File: src/rtl/pixel_arbiter_pkg.sv
// Shared pixel-pipeline definitions (MyDefine): image geometry, tag width and
// the arbiter FSM encoding used by pixel_arbiter.
package MyDefine;
   localparam int IMG_BIT  = 8;
   localparam int TAG_BIT  = 4;
   localparam int IMG_SIZE = 16;
   localparam int N_SRC    = 4;
   localparam int CL_N_SRC = $clog2(N_SRC);

   typedef enum logic [1:0] {
      IDLE,
      GRANT,
      STREAM,
      WAIT_RES
   } arb_state_t;
endpackage

File: src/rtl/pixel_arbiter_rr_picker.sv
// Combinational winner selection for pixel_arbiter: round-robin from ptr, or
// lowest-index fixed priority when ARB_FIXED_PRIO_EN is defined.
module rr_picker #(
   parameter int N_SRC = 4,
   parameter int CL_N  = 2
) (
   input  logic [N_SRC-1:0] req,
   input  logic [CL_N-1:0]  ptr,
   output logic [CL_N-1:0]  gnt_idx,
   output logic             any
);

`ifdef ARB_FIXED_PRIO_EN
   logic ptr_unused;
   assign ptr_unused = ^ptr;

   always_comb begin
      gnt_idx = '0;
      any     = 1'b0;
      // Walk downwards so the lowest requesting index is the last one written.
      for (int i = N_SRC - 1; i >= 0; i--) begin
         if (req[i]) begin
            gnt_idx = CL_N'(i);
            any     = 1'b1;
         end
      end
   end
`else
   int idx;

   always_comb begin
      gnt_idx = '0;
      any     = 1'b0;
      idx     = 0;
      // Largest offset first, so the requester closest to ptr wins.
      for (int i = N_SRC - 1; i >= 0; i--) begin
         idx = int'(ptr) + i;
         if (idx >= N_SRC) idx = idx - N_SRC;
         if (req[idx]) begin
            gnt_idx = CL_N'(idx);
            any     = 1'b1;
         end
      end
   end
`endif

endmodule

File: src/rtl/pixel_arbiter.sv
// Grants one pixel source per image to the shared Counter datapath and reports
// the Counter result with the owning source. Option: ARB_FIXED_PRIO_EN.
module pixel_arbiter
   import MyDefine::arb_state_t, MyDefine::IDLE, MyDefine::GRANT,
          MyDefine::STREAM, MyDefine::WAIT_RES, MyDefine::IMG_BIT, MyDefine::TAG_BIT;
#(
   parameter  int N_SRC    = MyDefine::N_SRC,
   parameter  int IMG_SIZE = MyDefine::IMG_SIZE,
   localparam int CL_N     = (N_SRC > 1) ? $clog2(N_SRC) : 1
) (
   input  logic                                clk,
   input  logic                                rst,
   input  logic [N_SRC-1:0]                    src_valid,
   output logic [N_SRC-1:0]                    src_ready,
   input  logic [N_SRC-1:0][2:0][IMG_BIT-1:0]  src_data,
   input  logic [N_SRC-1:0][TAG_BIT-1:0]       src_tag,
   output logic                                pixel_valid,
   input  logic                                pixel_ready,
   output logic [2:0][IMG_BIT-1:0]             pixel_data,
   output logic [TAG_BIT-1:0]                  pixel_tag,
   input  logic                                img_valid,
   output logic                                res_valid,
   output logic [CL_N-1:0]                     res_src,
`ifdef ARB_FIXED_PRIO_EN
   output logic                                stray_err,
`endif
   output logic                                busy
);

   localparam int               CNT_W     = (IMG_SIZE > 1) ? $clog2(IMG_SIZE) : 1;
   localparam logic [CNT_W-1:0] LAST_BEAT = CNT_W'(IMG_SIZE - 1);
   localparam logic [CL_N-1:0]  LAST_SRC  = CL_N'(N_SRC - 1);

   arb_state_t       state_q, state_d;
   logic [CL_N-1:0]  gnt_q, gnt_d;
   logic [CL_N-1:0]  ptr_q, ptr_d;
   logic [CL_N-1:0]  res_src_q, res_src_d;
   logic [CNT_W-1:0] beat_cnt_q, beat_cnt_d;
   logic             res_valid_q, res_valid_d;
   logic [CL_N-1:0]  pick_idx;
   logic             pick_any;

   rr_picker #(
      .N_SRC (N_SRC),
      .CL_N  (CL_N)
   ) u_picker (
      .req     (src_valid),
      .ptr     (ptr_q),
      .gnt_idx (pick_idx),
      .any     (pick_any)
   );

   // NOTE: every signal gets a default before the case, so no path can infer a latch.
   always_comb begin
      state_d     = state_q;
      gnt_d       = gnt_q;
      ptr_d       = ptr_q;
      beat_cnt_d  = beat_cnt_q;
      res_src_d   = res_src_q;
      res_valid_d = 1'b0;
      src_ready   = '0;
      pixel_valid = 1'b0;
      pixel_data  = '0;
      pixel_tag   = '0;

      case (state_q)
         IDLE: begin
            // The res_valid cycle never starts a new arbitration.
            if (pick_any && !res_valid_q) begin
               gnt_d   = pick_idx;
               state_d = GRANT;
            end
         end
         GRANT: begin
            beat_cnt_d = '0;
            state_d    = STREAM;
         end
         STREAM: begin
            pixel_valid      = src_valid[gnt_q];
            pixel_data       = src_data[gnt_q];
            pixel_tag        = src_tag[gnt_q];
            src_ready[gnt_q] = pixel_ready;
            if (src_valid[gnt_q] && pixel_ready) begin
               if (beat_cnt_q == LAST_BEAT) begin
                  state_d = WAIT_RES;
                  ptr_d   = (gnt_q == LAST_SRC) ? '0 : gnt_q + 1'b1;
               end else begin
                  beat_cnt_d = beat_cnt_q + 1'b1;
               end
            end
         end
         WAIT_RES: begin
            if (img_valid) begin
               res_valid_d = 1'b1;
               res_src_d   = gnt_q;
               state_d     = IDLE;
            end
         end
         default: state_d = IDLE;
      endcase
   end

   // NOTE: state registers use non-blocking assignments so all flops update together.
   always_ff @(posedge clk) begin
      if (rst) begin
         state_q     <= IDLE;
         gnt_q       <= '0;
         ptr_q       <= '0;
         beat_cnt_q  <= '0;
         res_src_q   <= '0;
         res_valid_q <= 1'b0;
      end else begin
         state_q     <= state_d;
         gnt_q       <= gnt_d;
         ptr_q       <= ptr_d;
         beat_cnt_q  <= beat_cnt_d;
         res_src_q   <= res_src_d;
         res_valid_q <= res_valid_d;
      end
   end

`ifdef ARB_FIXED_PRIO_EN
   logic stray_err_q, stray_err_d;

   always_comb begin
      stray_err_d = stray_err_q | (img_valid && (state_q != WAIT_RES));
   end

   always_ff @(posedge clk) begin
      if (rst) stray_err_q <= 1'b0;
      else     stray_err_q <= stray_err_d;
   end

   assign stray_err = stray_err_q;
`endif

   assign res_valid = res_valid_q;
   assign res_src   = res_src_q;
   assign busy      = (state_q != IDLE);

endmodule

File: config.mk
export PLATFORM = asap7
export DESIGN_NAME = pixel_arbiter
export DESIGN_NICKNAME = d
export VERILOG_FILES = /design/src/rtl/pixel_arbiter_pkg.sv /design/src/rtl/pixel_arbiter_rr_picker.sv /design/src/rtl/pixel_arbiter.sv
export SDC_FILE = /design/constraint.sdc
export NUM_CORES = 1
export LEC_CHECK = 0
export BUFFER_PORTS_ARGS = -buffer_cell BUFx2_ASAP7_75t_R
export CORE_ASPECT_RATIO = 2
export CORE_MARGIN = 0.75
export CORE_UTILIZATION = 48
export CORNER = BC
export CTS_BUF_LIST = BUFx4_ASAP7_75t_R BUFx8_ASAP7_75t_R BUFx16f_ASAP7_75t_R
export DETAILED_ROUTE_END_ITERATION = 10
export PLACE_DENSITY = 0.92
export SLEW_MARGIN = 30
export SYNTH_ARGS = -nofsm -noshare
export SYNTH_HDL_FRONTEND = slang
export SYNTH_SLANG_ARGS = --single-unit
File: constraint.sdc
# times in ps, capacitances in fF
create_clock -name clk -period 380 [get_ports clk]
set_input_delay 76 -clock clk [delete_from_list [all_inputs] [get_ports clk]]
set_output_delay 76 -clock clk [all_outputs]
set_load 5 [all_outputs]
# [Yosys cells after proc, flatten, opt, wreduce, memory -nomap -nowiden]
# Cells that the tools add are included.
[totals] regBits=13 inputBits=120 output_inout_bits=37
[op_classes] add_sub_neg=9 n_lt_le_gt_ge=10 n_eq_ne=10 muxes=46 bitwise=2 n_reduce_logical=13
[op_table] cell="$lt A32 B4 Y1 const B" n=4
[op_table] cell="$mux W32" n=4
[op_table] cell="$ge A32 B4 Y1 const B" n=3
[op_table] cell="$sub A32 B4 Y32 const B" n=3
[op_table] cell="$bmux W24 S2" n=1
[op_table] cell="$mux W24" n=2
[op_table] cell="$mux W4" n=5
[op_table] cell="$mux W2" n=9
[op_table] cell="$mux W1" n=16
[op_table] cell="$bmux W1 S2" n=5
[op_table] cell="$ne A2 B2 Y1 const B" n=5
[op_table] cell="$bmux W4 S2" n=1
[op_table] cell="$pmux W2 S4" n=1
[op_table] cell="$pmux W4 S2" n=1
[op_table] cell="$add A2 B2 Y3 const B" n=2
[op_table] cell="$eq A2 B2 Y1 const B" n=3
[op_table] cell="$reduce_and A3 Y1" n=2
[op_table] cell="$add A4 B1 Y4 const B" n=1
[op_table] cell="$and A4 B4 Y4" n=1
[op_table] cell="$eq A4 B4 Y1 const B" n=1
[op_table] cell="$reduce_and A2 Y1" n=2
[op_table] cell="$reduce_and A4 Y1" n=1
[op_table] cell="$reduce_bool A2 Y1" n=2
[op_table] cell="$sub A2 B3 Y4 const B" n=1
[op_table] cell="other kinds (12)" n=14

# [Logic depth before layout (Yosys ltp)]
# Gate-level depths: netlist of run 1.
[depth] depth_word=13 mapped_depth=6 depth_no_buf=5

# [Cells and area by module]
# From an unflattened synthesis of run 1, not the netlist that was laid out.
[unflattened] cells_unflattened=294 area_unflattened_um2=29.189
[modules_own_cells] mod="pixel_arbiter" n_inst=1 cells_per_inst=280 area_each_um2=27.921 seq_area_each_um2=3.791
[modules_own_cells] mod="rr_picker" n_inst=1 cells_per_inst=14 area_each_um2=1.268 seq_area_each_um2=0.000

# [Least setup slack after synthesis of run 1]
# No wires, ideal clock.
[synth_timing] path_kind="register -> output" startpoint="register gnt_q[1]" endpoint="output port pixel_data[21] (netlist bit)" t_arrival_ps=158.3 t_required_ps=304.0 setup_slack_ps=145.7 path_stages_with_launch=7 n_path_buf=3 cell_sequence="DFFHQNx1 BUFx6f BUFx3 BUFx2 AND2x2 AO21x1 OA211x2"
[synth_rtl] element="start: declaration" line_no="pixel_arbiter.sv:35" text="logic [CL_N-1:0] gnt_q, gnt_d;"
[synth_rtl] element="start signal: assignment" line_no="pixel_arbiter.sv:114" text="gnt_q <= gnt_d;"
[synth_rtl] element="end: declaration" line_no="pixel_arbiter.sv:19" text="output logic [2:0][IMG_BIT-1:0] pixel_data,"

==> results.sh, run 1 <==
export IMPL_io_buffers=156
export IMPL_coreArea_um2=59.5
export IMPL_p_per_area_nw_per_um2=7860
export IMPL_postRouteWirelength_um=860
export IMPL_grt_pass1_vias=3194
export IMPL_route_detailed_drc=0
export IMPL_max_cap_violations=0
export IMPL_synth_cells=294
export IMPL_reg2reg_from="gnt_q[1]$_SDFFE_PP0P_"
export IMPL_p_int_uw=201
export IMPL_initial_utilization_pct=49.6
export IMPL_timing_critical_path_arrival_ps=257
export IMPL_post_place_cells=507
export IMPL_clock_skew_final_ps=1.24
export IMPL_min_path_cells=1
export IMPL_grt_max_degree=65
export IMPL_ratio_of_final_minimum_period_to_clock_period_pct=87.7
export IMPL_track_usage_pct=11.4
export IMPL_synth_simple_gate_area_share_pct=38.4
export IMPL_fin_util_pct=70.3
export IMPL_postCtsSetupBuffers=0
export IMPL_cts_htree_levels=1
export IMPL_synth_compound_area_share_pct=38.6
export IMPL_cts_root_cell="BUFx4"
export IMPL_synth_fp_nets=414
export IMPL_yosysSeqAreaShare_pct=12.8
export IMPL_worst_hold_startpoint="beat_cnt_q[3]$_SDFFE_PP0P_"
export IMPL_status="completed"
export IMPL_worstSetupEndpointType="output pin"
export IMPL_detail_route_antenna_nets=0
export IMPL_slowest_delay_ps=39
export IMPL_nFillCells=341
export IMPL_power_switching_uw=127
export IMPL_grt_ovfl_total=0
export IMPL_holdCritPathClass="flop to flop"
export IMPL_clock_latency_reported_for_the_late_side_of_the_worst_skew_pair_ps=36
export IMPL_finalHoldViolCount=0
export IMPL_postSynth_asyncResetShare_pct=0
export IMPL_grt_pass1_wl_mm=1.36
export IMPL_final_net_count=552
export IMPL_cts_hold_fix_buffers=0
export IMPL_chip_width_um=7.04
export IMPL_relSlewSlack_pct=56.5
export IMPL_ir_worst_vdd_mv=2.98
export IMPL_first_pass_iters=4
export IMPL_grt_setup_unrepaired="false"
export IMPL_synth_cell_type_count=29
export IMPL_timing_critical_path_from_type="flop"
export IMPL_detailedRoute_firstIterationViolations=76
export IMPL_gp_congestion=0.540
export IMPL_detailed_place_hpwl_um=700
export IMPL_dieArea_um2=88.7
export IMPL_postCtsResizedCells=0
export IMPL_comb_power_share_pct=68.7
export IMPL_worst_setup_hold_path_clk_slew_ps=13
export IMPL_detail_route_vias_per_cell=6.29
export IMPL_dominantRegCellSynth="DFFHQNx1"
export IMPL_worstRegToRegCells=6
export IMPL_antenna_cells_inserted=0
export IMPL_final_layout_size_suffix_gt1_share_pct=68.9
export IMPL_floorplan_rows=40
export IMPL_timing_critical_path_fanout_max=64
export IMPL_post_synth_fa_ha_maj_area_fraction_pct=0
export IMPL_numCtsBuffers=3
export IMPL_max_slew_worst_pin_slew_ps=139
export IMPL_cell_area_after_synthesis_um2=29.5
export IMPL_synth_ff_latch_count=13
export IMPL_slew_violations=0
export IMPL_r2r_setup_slack_ps=165
export IMPL_cellLeakagePower_uw=0.0291
export IMPL_design_portCount=157
export IMPL_synth_avg_cell_area_um2=0.100
export IMPL_routedWlPerCell_um=1.68
export IMPL_cts_num_sinks=13
export IMPL_final_instance_count_excl_fill=511
export IMPL_tritoncts="done"
export IMPL_synthXorXnorAreaFrac_pct=0.543
export IMPL_final_period_minus_worst_setup_slack_ps=333
export IMPL_detailroute_via_count=3215
export IMPL_power_total_uw=329
export IMPL_timing_critical_path_cells="BUFx3 > AND2x2 > AO21x1 > OR2x2 > OA211x2 > BUFx2"
export IMPL_crit_reg2reg_capture="beat_cnt_q[2]$_SDFFE_PP0P_"
export IMPL_fmax_mhz=3000
export IMPL_whs_ps=41.5
export IMPL_min_to="beat_cnt_q[3]$_SDFFE_PP0P_"
export IMPL_power_switching_share_pct=38.7
export IMPL_critical_path_slowest_cell="BUFx3"
export IMPL_clkPwrFrac_pct=12.9
export IMPL_fin_setup_tns_ps=0
export IMPL_die_height_um=12.6
export IMPL_power_share_sequential_pct=18.4
export IMPL_synth_comb_area_leader="compound AO/OA/AOI/OAI gates"
export IMPL_clock_path_buffers=2
export IMPL_ys_warnings_count=1
export IMPL_cp_data_required_time_ps=304
export IMPL_report_final_setup_viol=0
export IMPL_area_growth_pct=41.8
export IMPL_criticalPathCategory="flop to output pin"
[layout make-up]
cell class / count / area (um2) / area share [%]
timing repair buffer: 159 / 11.7 / 27.9
clock buffer: 4 / 0.408 / 0.976
inverter: 16 / 0.729 / 1.74
multi-input combinational: 239 / 22.9 / 54.7
sequential: 13 / 3.79 / 9.06
tap: 80 / 2.33 / 5.57
[worst max-delay path by stage]
stage,depth (start not counted),slack [ps],to,startpoint
floorplan,6,146,pixel_data[21],gnt_q[1]$_SDFFE_PP0P_
global placement,6,107,pixel_data[9],gnt_q[1]$_SDFFE_PP0P_
detailed placement,6,106,pixel_data[21],gnt_q[1]$_SDFFE_PP0P_
CTS,6,66,pixel_data[21],gnt_q[1]$_SDFFE_PP0P_
global route,6,55,pixel_data[21],gnt_q[1]$_SDFFE_PP0P_
finish,6,47,pixel_data[22],gnt_q[1]$_SDFFE_PP0P_
[Yosys cell counts, types with 2 or more instances]
cell type | number | area [um2]
AO21x1 | 64 | 5.60
AND2x2 | 62 | 5.42
OA211x2 | 35 | 4.08
OR2x2 | 28 | 2.45
BUFx2 | 22 | 1.60
INVx1 | 15 | 0.656
DFFHQNx1 | 13 | 3.79
NAND2x1 | 8 | 0.700
AND4x1 | 6 | 0.612
NOR2x1 | 6 | 0.525
OR3x1 | 5 | 0.437
AND3x1 | 4 | 0.350
AOI211x1 | 3 | 0.525
AOI21x1 | 3 | 0.350
OA21x2 | 3 | 0.306
OR4x1 | 3 | 0.306
BUFx6f | 2 | 0.292
[registers in the layout, indices dropped and copies added, names as in the netlist]
signal,flops
state_q,2
res_src,2
res_valid,1
gnt_q,2
ptr_q,2
beat_cnt_q,4
[metrics by stage]
| stage | worst slack (ps) | cell area (um2) |
|---|---|---|
| global placement | 107 | 41.4 |
| CTS | 66.1 | 41.8 |
| global route | 55.3 | 41.8 |
| floorplan | 146 | 29.5 |
| finish | 46.7 | 41.8 |
| detailed placement | 106 | 41.4 |
[critical path: cells and delay by family, from the launching register on]
kind | cells | cell delay [ps]
AO/OA/AOI/OAI | 2 | 40
AND/OR/NAND/NOR | 2 | 53
buffers and inverters | 2 | 59
flip-flops | 1 | 38
[layout by cell type (no fill, tap or decap)]
cell type,instances
BUFx2,156
AND2x2,62
AO21x1,64
AO32x1,1
OA211x2,35
INVx1,15
AOI211x1,3
INVx3,1
DFFHQNx1,13
OA222x2,1
AND3x1,4
NAND2x1,8
NAND2x2,1
OR4x1,3
OR3x1,5
OR4x2,1
XOR2x2,1
AND3x2,1
OAI21x1,1
AND4x1,6
BUFx6f,1
AO22x1,1
NAND3x1,1
BUFx4,4
OA21x2,3
NOR2x1,6
AOI21x1,3
OR2x2,28
BUFx3,2
[routing by layer]
layer,routed length [um],vias to the layer above,global-route usage [%],part of all wire [%]
M1,-,1300,-,-
M2,239,1559,21.5,28
M3,421,261,24.4,49
M4,110,95,2.74,13
M5,88,0,6.84,10
M6,0,0,0,0
M7,0,-,0,0
[power by group through the flow]
stage          registers, uW  clock network [uW]  logic, uW
2_1_floorplan           60.3                   0        183
4_1_cts                 60.3                42.1        225
3_5_place_dp            62.0                   0        225
6_report                60.3                42.4        226
5_1_grt                 60.6                43.9        234
3_3_place_gp            61.8                   0        222
[logic make-up after synthesis]
family | count (synthesis)
AO/OA/AOI/OAI | 112
XOR/XNOR | 1
buffers and inverters | 42
flip-flops | 13
AND/OR/NAND/NOR | 126
Note: power is estimated with default switching activity, not from simulation.
==> run 2, diff against run 1 <==
GPL_TIMING_DRIVEN = 0   (was default)
==> run 2 against run 1 <==
Net effect: combinational power is 6% higher; final cell count is 4.1% higher; sequential share of layout area is 0.33 points lower; register-to-register slack better by 36 ps; worst setup slack better by 36 ps; core utilization is 2.7 points higher; critical endpoint is now pixel_data[4].
==> results.sh, run 2 (same netlist as run 1, synthesis figures left out) <==
export IMPL_max_cap_violations=0
export IMPL_criticalPathCategory="flop to output pin"
export IMPL_cts_root_cell="BUFx4"
export IMPL_cellLeakagePower_uw=0.0305
export IMPL_m4_wirelength_um=95
export IMPL_first_pass_iters=4
export IMPL_ir_worst_vdd_mv=4.47
export IMPL_multi_input_area_um2=22.9
export IMPL_placement_setup_worst_slack_ps=117
export IMPL_tritoncts="done"
export IMPL_dr_wl_m3_um=429
export IMPL_routedWlPerCell_um=1.65
export IMPL_drt_m2_wl_um=267
export IMPL_chip_width_um=7.04
export IMPL_report_final_setup_viol=0
export IMPL_clkPwrFrac_pct=11.3
export IMPL_relSlewSlack_pct=86.9
export IMPL_dpl_cell_area_um2=43.1
export IMPL_max_slew_worst_pin_slew_ps=41.8
export IMPL_timing_critical_path_fanout_max=10
export IMPL_detailroute_via_count=3215
export IMPL_cts_htree_levels=1
export IMPL_nFillCells=334
export IMPL_final_common_cell="BUFx2"
export IMPL_area_growth_pct=47.2
export IMPL_cts_num_sinks=13
export IMPL_post_place_cells=528
export IMPL_design_portCount=157
export IMPL_floorplan_rows=40
export IMPL_grt_pass1_wl_mm=1.41
export IMPL_grt_ovfl_total=0
export IMPL_power_switching_uw=132
export IMPL_finalHoldViolCount=0
export IMPL_cts_hold_fix_buffers=0
export IMPL_clock_path_buffers=2
export IMPL_detailed_place_hpwl_um=777
export IMPL_antenna_cells_inserted=0
export IMPL_p_int_uw=205
export IMPL_initial_utilization_pct=49.6
export IMPL_postCtsResizedCells=0
export IMPL_final_layout_size_suffix_gt1_share_pct=70.4
export IMPL_fin_setup_tns_ps=0
export IMPL_grt_max_degree=11
export IMPL_worst_setup_hold_path_clk_slew_ps=13
export IMPL_detail_route_vias_per_cell=6.04
export IMPL_die_height_um=12.6
export IMPL_io_buffers=154
export IMPL_grt_pass1_vias=3315
export IMPL_finalInstanceArea_um2=43.4
export IMPL_clock_skew_final_ps=1.65
export IMPL_timing_critical_path_arrival_ps=222
export IMPL_worstSetupEndpointType="output pin"
export IMPL_dieArea_um2=88.7
export IMPL_power_share_sequential_pct=17.5
export IMPL_layout_cells_most_common_list="BUFx2 (176), AO21x1 (64), AND2x2 (62)"
export IMPL_p_per_area_nw_per_um2=7750
export IMPL_largest_register_ffs=4
export IMPL_worstRegToRegCells=5
export IMPL_gp_congestion=0.524
export IMPL_postCtsSetupBuffers=0
export IMPL_registers_top_by_ff_count="beat_cnt_q"
export IMPL_timing_critical_path_from_type="flop"
export IMPL_detailedRoute_firstIterationViolations=31
export IMPL_numCtsBuffers=3
export IMPL_grt_setup_unrepaired="false"
export IMPL_track_usage_pct=11.7
export IMPL_comb_power_share_pct=71.2
export IMPL_ratio_of_final_minimum_period_to_clock_period_pct=78.3
export IMPL_route_detailed_drc=0
export IMPL_fmax_mhz=3360
export IMPL_final_period_minus_worst_setup_slack_ps=298
export IMPL_r2r_setup_slack_ps=201
export IMPL_clock_latency_reported_for_the_late_side_of_the_worst_skew_pair_ps=37
export IMPL_slew_violations=0
export IMPL_postRouteWirelength_um=877
export IMPL_holdCritPathClass="flop to flop"
export IMPL_coreArea_um2=59.5
export IMPL_cp_data_required_time_ps=304
export IMPL_final_instance_count_excl_fill=532
export IMPL_min_path_cells=1
export IMPL_final_net_count=573
export IMPL_layout_area_seq_um2=3.79
export IMPL_detail_route_antenna_nets=0
export IMPL_status="completed"
export IMPL_power_switching_share_pct=39.2
export IMPL_post_route_worst_setup_slack_ps=82.3
## run 2: cell count changes in the layout (fill, tap and decap cells not counted), sizes merged
cell | previous run | this run
BUF | 163 | 183
INV | 16 | 17
## run 2: power by group through the flow
stage                     Combinational, uW  Sequential [uW]  Clock (uW)
after floorplan                         183             60.3           0
after global placement                  237             60.4           0
after detailed placement                240             60.5           0
after CTS                               240             58.9        38.1
after global routing                    249             59.1        39.6
final                                   240             58.9        38.1
## run 2: worst paths after layout
path,endpoint,from
hold / removal,beat_cnt_q[3]$_SDFFE_PP0P_,beat_cnt_q[3]$_SDFFE_PP0P_
setup / recovery,pixel_data[4],gnt_q[1]$_SDFFE_PP0P_
setup reg to reg,beat_cnt_q[1]$_SDFFE_PP0P_,state_q[0]$_SDFFE_PP0P_
hold reg to reg,beat_cnt_q[3]$_SDFFE_PP0P_,beat_cnt_q[3]$_SDFFE_PP0P_
## run 2: worst max-delay path: stages (launching register included)
cell,delay [ps]
DFFHQNx1,41
BUFx6f,19
BUFx3,19
BUFx2,26
AND2x2,20
AO21x1,16
OA211x2,22
BUFx2,20
## run 2: final cells by class
type / instances / area share, %
multi-input cells: 239 / 52.7
repair buffers: 154 / 25.8
flip-flops and latches: 13 / 8.73
well taps: 80 / 5.37
plain buffers: 26 / 4.83
inverters: 16 / 1.68
clock buffers: 3 / 0.705
clock inverters: 1 / 0.134
## run 2: routing by layer
layer | track usage [%] | part of all wire [%] | vias to the layer above
M1 | - | - | 1342
M2 | 22.7 | 30 | 1516
M3 | 25.2 | 49 | 248
M4 | 2.69 | 11 | 105
M5 | 6.02 | 9.6 | 2
M6 | 0 | 0 | 2
M7 | 0 | 0 | -
## run 2: through the flow
| stage | util, % | hold slack [ps] | power [uW] |
|---|---|---|---|
| after floorplan | - | 38.9 | 243 |
| after CTS | 73.0 | 42.2 | 337 |
| after detailed placement | 72.4 | 41.5 | 300 |
| after global placement | 72.4 | 41.4 | 297 |
| final | 73.0 | 42.2 | 337 |
| after global routing | 73.0 | 45.2 | 348 |
==> run 3, diff against run 2 <==
CORE_UTILIZATION = 45   (was 48)
PLACE_DENSITY = 0.87   (was 0.92)
clock period = 300 ps   (was 380 ps; I/O delays follow)
==> run 3 against run 2 <==
Net effect: critical path depth unchanged; final cell count grew 0.75%; worst hold slack got worse by 3.3 ps; clock skew down 0.49 ps; core utilization is 5.2 points lower; sequential power increased by 27%; non-clock buffer count stayed put; power increased by 28%; critical endpoint is now pixel_data[21].
==> results.sh, run 3 (same netlist as run 1, synthesis figures left out) <==
export IMPL_ir_worst_vdd_mv=7.47
export IMPL_gp_congestion=0.543
export IMPL_cts_num_sinks=13
export IMPL_report_final_setup_viol=0
export IMPL_fmax_mhz=3560
export IMPL_final_instance_count_excl_fill=536
export IMPL_detailed_place_hpwl_um=716
export IMPL_first_pass_iters=3
export IMPL_post_place_cells=532
export IMPL_detailedRoute_firstIterationViolations=53
export IMPL_timing_critical_path_fanout_max=10
export IMPL_cellLeakagePower_uw=0.0306
export IMPL_coreArea_um2=64.3
export IMPL_timing_critical_path_arrival_ps=221
export IMPL_crit_reg2reg_capture="beat_cnt_q[1]$_SDFFE_PP0P_"
export IMPL_worstRegToRegCells=5
export IMPL_reg2reg_from="state_q[0]$_SDFFE_PP0P_"
export IMPL_grt_pass1_wl_mm=1.38
export IMPL_min_to="beat_cnt_q[3]$_SDFFE_PP0P_"
export IMPL_dieArea_um2=93.6
export IMPL_detail_route_antenna_nets=0
export IMPL_final_net_count=573
export IMPL_routedWlPerCell_um=1.58
export IMPL_area_growth_pct=47.7
export IMPL_initial_utilization_pct=45.9
export IMPL_die_height_um=13.0
export IMPL_timing_critical_path_from_type="flop"
export IMPL_grt_pass1_vias=3221
export IMPL_tritoncts="done"
export IMPL_registers_top_by_ff_count="beat_cnt_q"
export IMPL_min_path_cells=2
export IMPL_finalHoldViolCount=0
export IMPL_ratio_of_final_minimum_period_to_clock_period_pct=93.7
export IMPL_route_detailed_drc=0
export IMPL_relSlewSlack_pct=86.6
export IMPL_cp_data_required_time_ps=240
export IMPL_status="completed"
export IMPL_postCtsResizedCells=0
export IMPL_floorplan_rows=42
export IMPL_nFillCells=417
export IMPL_chip_width_um=7.23
export IMPL_cts_hold_fix_buffers=0
export IMPL_cts_htree_levels=1
export IMPL_grt_setup_unrepaired="false"
export IMPL_antenna_cells_inserted=0
export IMPL_final_common_cell="BUFx2"
export IMPL_max_cap_violations=0
export IMPL_worst_hold_startpoint="rst"
export IMPL_grt_max_degree=11
export IMPL_grt_ovfl_total=0
export IMPL_clock_path_buffers=2
export IMPL_fin_setup_tns_ps=0
export IMPL_io_buffers=154
export IMPL_postCtsSetupBuffers=0
export IMPL_final_layout_size_suffix_gt1_share_pct=70.4
export IMPL_numCtsBuffers=3
export IMPL_detail_route_vias_per_cell=5.93
export IMPL_track_usage_pct=11.2
export IMPL_clock_skew_final_ps=1.16
export IMPL_worst_setup_hold_path_clk_slew_ps=13
export IMPL_largest_register_ffs=4
export IMPL_p_per_area_nw_per_um2=9880
export IMPL_power_total_uw=431
export IMPL_final_period_minus_worst_setup_slack_ps=281
export IMPL_cts_root_cell="BUFx4"
export IMPL_clock_latency_reported_for_the_late_side_of_the_worst_skew_pair_ps=36
export IMPL_r2r_setup_slack_ps=121
export IMPL_postRouteWirelength_um=847
export IMPL_layout_cells_most_common_list="BUFx2 (176), AO21x1 (64), AND2x2 (62)"
export IMPL_slew_violations=0
export IMPL_max_slew_worst_pin_slew_ps=42.8
export IMPL_worstSetupEndpointType="output pin"
export IMPL_detailroute_via_count=3180
export IMPL_holdCritPathClass="input pin to flop"
export IMPL_criticalPathCategory="flop to output pin"
export IMPL_design_portCount=157
==> run 3: area by class of cell <==
type / count / area [um2] / area share [%]
timing repair buffer: 154 / 11.2 / 25.8
sequential: 13 / 3.79 / 8.70
inverter: 16 / 0.729 / 1.67
clock buffer: 4 / 0.408 / 0.936
multi-input combinational: 239 / 22.9 / 52.5
buffer: 26 / 2.10 / 4.82
tap: 84 / 2.45 / 5.62
==> run 3: routing by layer <==
metal	share of wire [%]	vias to the layer above	wire length, um	track usage, %
M1	-	1342	-	-
M6	0	0	0	0
M4	20	42	166	7.43
M2	34	1558	289	24.2
M7	0	-	0	0
M5	3.2	0	27	2.49
M3	43	238	364	21.1
==> run 3: worst max-delay path by stage <==
stage / start / end / slack, ps
after global placement: gnt_q[1]$_SDFFE_PP0P_ / pixel_data[21] / 60
final: gnt_q[1]$_SDFFE_PP0P_ / pixel_data[21] / 19
after detailed placement: gnt_q[1]$_SDFFE_PP0P_ / pixel_data[21] / 61
after floorplan: gnt_q[1]$_SDFFE_PP0P_ / pixel_data[21] / 82
after global routing: gnt_q[1]$_SDFFE_PP0P_ / pixel_data[12] / 14
after CTS: gnt_q[1]$_SDFFE_PP0P_ / pixel_data[21] / 21
==> run 3: per-stage QoR <==
stage / worst slack, ps / cell area [um2] / utilization (%) / hold WS [ps]
2_1_floorplan: 81.7 / 29.5 / - / 38.9
3_3_place_gp: 60.4 / 43.2 / 67.2 / 40.8
3_5_place_dp: 60.7 / 43.2 / 67.2 / 41.4
4_1_cts: 20.6 / 43.6 / 67.8 / 39.6
5_1_grt: 13.9 / 43.6 / 67.8 / 40.3
6_report: 19.0 / 43.6 / 67.8 / 38.9
==> run 3: power breakdown <==
part           total [uW]  internal [uW]  switching, uW  leakage [uW]
combinational         303            163            140        0.0281
sequential           74.6           71.3           3.30       0.00213
clock                53.0           31.7           21.3      0.000304
==> run 3: critical path, stage by stage (launching register included) <==
cell and delay (ps):
DFFHQNx1 41, BUFx6f 20, BUFx3 19, BUFx2 24, AND2x2 20, AO21x1 15, OA211x2 22, BUFx2 20
